**config.mk**
```make
export PLATFORM = ihp-sg13g2
export DESIGN_NAME = ras_ctrl
export DESIGN_NICKNAME = d
export VERILOG_FILES = /design/src/rtl/ras_pkg.sv /design/src/rtl/ras_occ_counter.sv /design/src/rtl/ras_ctrl.sv
export SDC_FILE = /design/constraint.sdc
export NUM_CORES = 1
export LEC_CHECK = 0
export ABC_CLOCK_PERIOD_IN_PS = 1230
export BUFFER_PORTS_ARGS = -buffer_cell sg13g2_buf_2
export CORE_MARGIN = 22
export CORE_UTILIZATION = 32
export DETAILED_ROUTE_END_ITERATION = 10
export PLACE_DENSITY = 0.81
export SLEW_MARGIN = 20
export SYNTH_ARGS = -nofsm -noshare
export SYNTH_HDL_FRONTEND = slang
export SYNTH_HIERARCHICAL = 1
export SYNTH_SLANG_ARGS = --single-unit
```
**constraint.sdc**
```tcl
create_clock -name clk -period 1.23 [get_ports clk]
set_input_delay 0.1845 -clock clk [delete_from_list [all_inputs] [get_ports clk]]
set_output_delay 0.1845 -clock clk [all_outputs]
set_load 0.1 [all_outputs]
```
**src/rtl/ras_pkg.sv**
```systemverilog
// rtl/ras_pkg.sv - shared types and default sizes for the return-address-stack sequencer
package ras_pkg;

  typedef enum logic {IDLE, SPEC} ras_ctrl_state_t;

  localparam int RAS_DEPTH = 16;
  localparam int RAS_WIDTH = 32;
  localparam int RAS_ADDR  = 4;

endpackage

```
**src/rtl/ras_occ_counter.sv**
```systemverilog
// rtl/ras_occ_counter.sv - saturating up/down occupancy counter with checkpoint load
module ras_occ_counter
  import ras_pkg::*;
#(
  parameter int DEPTH = RAS_DEPTH,
  parameter int ADDR  = RAS_ADDR
) (
  input  logic          clk,
  input  logic          rst,
  input  logic          inc,
  input  logic          dec,
  input  logic          load,
  input  logic [ADDR:0] load_val,
  output logic [ADDR:0] count
);

  localparam logic [ADDR:0] MAX = (ADDR+1)'(DEPTH);
  localparam logic [ADDR:0] ONE = 1;

  // Load wins over inc/dec; at full a push overwrites the oldest entry, so the count holds.
  always_ff @(posedge clk) begin
    if (rst) begin
      count <= '0;
    end else if (load) begin
      count <= load_val;
    end else if (inc && !dec) begin
      if (count != MAX) count <= count + ONE;
    end else if (dec && !inc) begin
      if (count != '0) count <= count - ONE;
    end
  end

endmodule

```
**src/rtl/ras_ctrl.sv**
```systemverilog
// rtl/ras_ctrl.sv - call/return and speculative-branch sequencer for the return-address stack
module ras_ctrl
  import ras_pkg::*;
#(
  parameter int DEPTH = RAS_DEPTH,
  parameter int WIDTH = RAS_WIDTH,
  parameter int ADDR  = RAS_ADDR
) (
  input  logic             clk,
  input  logic             rst,
  input  logic             call_valid,
  input  logic [WIDTH-1:0] call_addr,
  input  logic             ret_valid,
  output logic             ev_ready,
  input  logic             br_open,
  output logic             br_ready,
  input  logic             br_valid,
  input  logic             br_invalid,
  output logic             ras_push,
  output logic             ras_pop,
  output logic             ras_branch,
  output logic             ras_close_valid,
  output logic             ras_close_invalid,
  output logic [WIDTH-1:0] ras_din,
  input  logic [WIDTH-1:0] ras_dout,
  output logic             pred_valid,
  output logic [WIDTH-1:0] pred_addr,
  output logic             pred_miss,
  output logic [ADDR:0]    occupancy
);

  ras_ctrl_state_t state;
  logic [ADDR:0]   checkpoint;
  logic            resolve;
  logic            accept_ret;

  // Resolve strobes take the cycle: decode events stall even when no branch is open.
  assign resolve    = br_valid | br_invalid;
  assign ev_ready   = !resolve;
  assign br_ready   = (state == IDLE) && !resolve;
  assign accept_ret = ret_valid && ev_ready;

  assign ras_push          = call_valid && ev_ready;
  assign ras_pop           = accept_ret && (occupancy != '0);
  assign ras_branch        = br_open && br_ready;
  assign ras_close_invalid = (state == SPEC) && br_invalid;
  assign ras_close_valid   = (state == SPEC) && br_valid && !br_invalid;
  assign ras_din           = call_addr;
  assign pred_addr         = ras_dout;

  always_ff @(posedge clk) begin
    if (rst) begin
      state      <= IDLE;
      checkpoint <= '0;
      pred_valid <= 1'b0;
      pred_miss  <= 1'b0;
    end else begin
      pred_valid <= ras_pop;
      pred_miss  <= accept_ret && (occupancy == '0);
      if (state == IDLE) begin
        if (ras_branch) begin
          checkpoint <= occupancy;
          state      <= SPEC;
        end
      end else if (resolve) begin
        state <= IDLE;
      end
    end
  end

  ras_occ_counter #(
    .DEPTH(DEPTH),
    .ADDR (ADDR)
  ) u_occ (
    .clk     (clk),
    .rst     (rst),
    .inc     (ras_push),
    .dec     (ras_pop),
    .load    (ras_close_invalid),
    .load_val(checkpoint),
    .count   (occupancy)
  );

endmodule

```
==> run summary, run 1 <==
Syn-to-layout area delta - 0.657%
CTS tree - done
Psw - 0.000223 W
RSZ-0062 raised after global routing - true
final setup skew - 0.000940 ns
Max Fclk - 779 MHz
final slew viol count - 0
Tmin final - 1.28 ns
DP Area - 1810 µm²
leakage power - 250 nW
Slew @ Worst Pin - 0.222 ns
Tap Cells - 0
CP Data Required Time - 1.29 ns
Post-Layout Inst Area - 1950 µm²
failing checks - negative setup slack
clk slew on worst S/H paths - 0.05 ns
Netlist cell types - 29
Mapped Cells - 154
drt pass-1 iters - 4
r2r setup slk - -0.05 ns
Post-Route Utilization - 33.3%
share of post-route cells with drive strength above 1 - 28.3%
post-DP HPWL - 2630 µm
core area - 5840 µm²
post-place setup slack - -0.0153 ns
total power per unit cell area - 503 nW/µm²
worst skew pair latency - 0.17 ns
row cnt - 20
final setup fails - 2
Flop pwr share - 61.1%
Sw Ratio - 22.8%
Die Wd - 122 µm
Worst setup EP type - register
Die ar. - 14800 µm²
global-route wire length before repair - 5200 µm
synth warn - 4
# hold bufs at CTS - 0
total power - 0.000978 W
XOR/XNOR share of the synthesized area - 3.00%
Final Hold Fails - 0
GRT Util Overall - 3.26%
H-Tree Depth - 1
Die H - 122 µm
sequential fraction of the synthesis area - 32.9%
Data arrival, critical path - 1.34 ns
R2R cell count - 9
drt drc - 0
initial antenna violation count - 0
Reg2Reg Launch Point - u_occ/count[0]
vias in the first global route - 832
Vias/cell - 5.38
max-fanout violation count - 0
Mapped Area - 1930 µm²
Max FO, Critical Path - 4
kind of start point of the critical path - register
routed len/inst - 23.5 µm
via count - 780
Slew HR - 91.2%
mux cell area share after synthesis - 6.57%
Worst R2R End - u_occ/count[3]
most common cell after layout, fill and taps aside - buf_1
Final WS setup - -0.0542 ns
Starting Density - 33.1%
placer congestion estimate - 0.464
Routed Antenna Nets - 0
Crit. Startpoint - u_occ/count[0]
gr ovfl total - 0
number of synthesized register bits - 13
Clk network pwr share - 18.4%
number of buffers created by CTS - 3
Int Power - 0.000755 W
largest family of logic cells by synthesized area - buffers and inverters
classification of the worst-slack hold path - in -> reg
Detailed Route WL - 3410 µm
Crit Path Class - reg -> reg
status - complete, but fails checks
net count reported at finish - 217
fillers - 399
syn avg cell area - 12.6 µm²
area fraction in compound gates after synthesis - 6.85%
Comb pwr share - 20.5%
Max-cap violations - 0
worst ir drop on vdd - 1.31 mV
most frequent cells in the layout - buf_1, buf_2, tiehi
DR iter-0 viols - 96
post-synthesis simple-gate area fraction - 22.9%
IO Pins - 149
period utilization - 104%
largest net degree at the start of global routing - 9
diode count - 0
clk sinks - 13
deepest clock path buffer count - 2
CTS root buf - buf_4
# port buffers - 20
CP Capture Point - u_occ/count[3]
sequential cells by signal, summed over array words and instances, names as in the netlist:
register	cells
pred_miss	1
state	1
checkpoint	5
u_occ/count	5
pred_valid	1
timing repair:
action,in CTS,in global routing
setup buffers,7,4
gates resized for setup,1,4
pin swaps,5,6
setup endpoints to repair,1,6
metrics by stage:
stage / std cells / hold slack, ns / setup TNS [ns]
floorplan: 165 / 0.260 / -3.20
global placement: 131 / 0.277 / 0
detailed placement: 131 / 0.278 / -0.0153
CTS: 142 / 0.177 / 0
global route: 145 / 0.181 / -0.410
finish: 145 / 0.181 / -0.0710
metal layers:
layer / part of all wire (%) / vias up / track usage (%) / wire length, µm
Metal1: - / 412 / - / -
Metal4: 3.2 / 0 / 0.365 / 109
Metal2: 57 / 340 / 8.99 / 1950
Metal3: 40 / 28 / 4.35 / 1350
Metal5: 0 / - / 0 / 0
power by group through the flow:
stage / sequential, W / combinational, W / clock, W
finish: 0.000598 / 0.000201 / 0.000180
global placement: 0.000604 / 0.000189 / 0
detailed placement: 0.000604 / 0.000191 / 0
floorplan: 0.000644 / 0.000511 / 0
CTS: 0.000597 / 0.000197 / 0.000190
global route: 0.000597 / 0.000214 / 0.000211
worst min-delay path by stage:
stage,startpoint,to,cells after the start
floorplan,checkpoint[1],u_occ/count[1],2
global placement,checkpoint[1],u_occ/count[1],2
detailed placement,checkpoint[1],u_occ/count[1],2
CTS,ret_valid,pred_valid,3
global route,ret_valid,pred_miss,2
finish,ret_valid,pred_valid,3
logic make-up (layout without fill, tap and decap cells):
group	after synthesis	after routing
flops	13	13
compound gates	13	13
xor+xnor	4	4
mux	7	7
buf+inv	71	51
simple gates	44	44
other cells	2	13
Yosys cell counts:
cell type / number / area share [%]
dfrbpq_1: 13 / 33
nand3_1: 2 / 0.94
nand2b_1: 4 / 1.9
buf_8: 1 / 1.2
a22oi_1: 1 / 0.56
and4_1: 1 / 0.75
o21ai_1: 8 / 3.8
nand2_2: 1 / 0.56
or2_1: 1 / 0.47
and3_1: 1 / 0.66
nor3_2: 1 / 0.84
nand4_1: 2 / 1.1
and2_1: 3 / 1.4
mux2_1: 7 / 6.6
nor2b_1: 10 / 4.7
nor2_1: 4 / 1.5
nand2_1: 7 / 2.6
a21oi_1: 1 / 0.47
inv_1: 5 / 1.4
xnor2_1: 4 / 3.0
nor4_2: 2 / 2.3
a21o_2: 1 / 0.75
nor2b_2: 2 / 1.3
or3_2: 1 / 0.75
tiehi: 2 / 0.75
or3_1: 1 / 0.66
buf_1: 65 / 24
a21o_1: 2 / 1.3
nor3_1: 1 / 0.47
layout make-up:
type                    instances  area [µm²]  area share (%)
multi-input cells              68         773            39.7
flip-flops and latches         13         646            33.2
repair buffers                 42         357            18.4
tie cells                      13        94.3            4.85
clock buffers                   3        43.5            2.24
inverters                       5        27.2            1.40
clock inverters                 1        5.44           0.280
critical path, stage by stage, from the launching register on:
cell and delay (ns):
dfrbpq_2 0.19, nor4_2 0.14, nor2b_2 0.15, nor2_2 0.07
nor2b_2 0.07, nand4_1 0.14, buf_2 0.12, a22oi_1 0.10
xnor2_1 0.11, a21oi_1 0.08
Power figures use the tool's default switching activity.
==> inputs of run 2 (changes only) <==
Settings changed: ABC_CLOCK_PERIOD_IN_PS 1230 to 1100.
Clock period 1.23 ns to 1.1 ns, I/O delays scaled along.
==> run 2 against run 1 <==
  * The flow still finishes with violations (negative setup slack)
  * Clock power rose by 15%
  * Sequential power rose by 11%
  * Sequential share of layout area fell by 0.79 points
  * Final cell count fell by 0.69%
  * Maximum frequency rose by 7.4%
  * Register-to-register slack got worse by 0.04 ns
  * Critical endpoint unchanged
==> run summary, run 2 (synthesis results as in run 1) <==
via count - 743 (-4.7%)
clk sinks - 13 (unchanged)
# hold bufs at CTS - 0 (unchanged)
Metal3 routed WL - 1100 µm (-19%)
# port buffers - 20 (unchanged)
Slew HR - 91.2% (about the same)
drt pass-1 iters - 4 (unchanged)
DRT Metal2 WL - 1870 µm (-4.0%)
share of post-route cells with drive strength above 1 - 29.9% (+1.6 points)
CTS tree - done
Data arrival, critical path - 1.25 ns (-0.09 ns)
clk slew on worst S/H paths - 0.05 ns (about the same)
fillers - 394 (-1.3%)
final setup fails - 6 (+4)
post-place setup slack - -0.0913 ns (-0.0759 ns)
Max-cap violations - 0 (unchanged)
Starting Density - 33.1% (unchanged)
Max Fclk - 837 MHz (+7.4%)
hold path depth - 2 (-1)
initial antenna violation count - 0 (unchanged)
CTS root buf - buf_4
DR iter-0 viols - 40 (-58%)
final setup skew - 0.00845 ns (+0.00751 ns)
most frequent cells in the layout - buf_2, buf_1, tiehi
status - complete, but fails checks
drt drc - 0 (unchanged)
Final WS setup - -0.0953 ns (-0.0411 ns)
Reg2Reg Launch Point - u_occ/count[0]
IO Pins - 149 (unchanged)
Worst setup EP type - register
total power - 0.00110 W (+13%)
Die H - 122 µm (unchanged)
WL Metal4 - 85 µm (-22%)
Tap Cells - 0 (unchanged)
diode count - 0 (unchanged)
Max FO, Critical Path - 4 (unchanged)
total power per unit cell area - 554 nW/µm² (+10%)
final slew viol count - 0 (unchanged)
classification of the worst-slack hold path - in -> reg
Tmin final - 1.20 ns (-0.0889 ns)
Final Hold Fails - 0 (unchanged)
RSZ-0062 raised after global routing - true
Routed Antenna Nets - 0 (unchanged)
post-DP HPWL - 2540 µm (-3.3%)
CP Data Required Time - 1.15 ns (-0.14 ns)
row cnt - 20 (unchanged)
leakage power - 250 nW (about the same)
most common cell after layout, fill and taps aside - buf_2
R2R cell count - 8 (-1)
Post-Route Utilization - 34.1% (+0.81 points)
Crit Path Class - reg -> reg
kind of start point of the critical path - register
biggest regs - checkpoint x5, u_occ/count x5
worst skew pair latency - 0.18 ns (about the same)
Vias/cell - 5.16 (-4.1%)
placer congestion estimate - 0.458 (-1.3%)
worst ir drop on vdd - 2.10 mV (+59%)
routed len/inst - 21.2 µm (-9.8%)
Die ar. - 14800 µm² (unchanged)
failing checks - negative setup slack
Detailed Route WL - 3050 µm (-10%)
net count reported at finish - 216 (-0.46%)
gr ovfl total - 0 (unchanged)
Worst Min Path Start - ret_valid
core area - 5840 µm² (unchanged)
period utilization - 109% (+4.3 points)
vias in the first global route - 790 (-5.0%)
deepest clock path buffer count - 2 (unchanged)
GRT Util Overall - 2.98% (-0.28 points)
global-route wire length before repair - 4800 µm (-7.8%)
max-fanout violation count - 0 (unchanged)
Syn-to-layout area delta - 3.10%
Crit. Startpoint - u_occ/count[0]
Slew @ Worst Pin - 0.221 ns (-0.00127 ns)
number of buffers created by CTS - 3 (unchanged)
H-Tree Depth - 1 (unchanged)
Die Wd - 122 µm (unchanged)
largest net degree at the start of global routing - 9 (unchanged)
==> run 2: cell types whose count changed in the layout (fill, tap and decap cells not counted) <==
cell / change
buf_1: -3
buf_16: +1
buf_8: +1
==> run 2: cell type report <==
cell class              count  area, µm²  share of cell area, %
multi-input cells          68        773                   38.8
tie cells                  13       94.3                   4.73
repair buffers             41        405                   20.3
flip-flops and latches     13        646                   32.4
clock buffers               3       43.5                   2.18
inverters                   5       27.2                   1.36
clock inverters             1       5.44                  0.273
==> run 2: power by group <==
part           total (W)  internal [W]  switching [W]
clock network   0.000207      0.000103       0.000103
registers       0.000665      0.000659     0.00000629
logic           0.000233     0.0000879       0.000145
total            0.00110      0.000850       0.000254
==> run 2: worst max-delay path, stage by stage (launching register included) <==
cell and delay, ns:
dfrbpq_2 0.19, nor4_2 0.13, nor2b_2 0.15, nor2_2 0.06
nor2b_2 0.07, nand4_1 0.13, a22oi_1 0.14, xnor2_1 0.11
a21oi_1 0.08
==> run 2: path summary, 6_finish.rpt <==
check / to / slack, ns
min: pred_miss / 0.16
max: u_occ/count[3] / -0.1
max reg2reg: u_occ/count[3] / -0.1
min reg2reg: u_occ/count[2] / 0.29
==> run 2: per-layer routing <==
layer / vias up / part of all wire, % / GRT usage (%)
Metal1: 410 / - / -
Metal2: 309 / 61 / 8.96
Metal3: 24 / 36 / 3.48
Metal4: 0 / 2.8 / 0.266
Metal5: - / 0 / 0
==> run 2: through the flow <==
stage / std cells / instance area [µm²] / hold WS [ns] / setup TNS [ns]
6_report: 144 / 1990 / 0.158 / -0.372
2_1_floorplan: 165 / 2040 / 0.246 / -4.50
3_5_place_dp: 139 / 1910 / 0.281 / -0.369
4_1_cts: 144 / 1970 / 0.148 / -0.358
5_1_grt: 144 / 1990 / 0.156 / -0.878
3_3_place_gp: 139 / 1910 / 0.285 / -0.225
==> run 2: what timing repair did <==
action	in CTS	in global routing
gates resized for setup	2	3
pin swaps	3	1
setup buffers	1	1
setup endpoints to repair	7	7
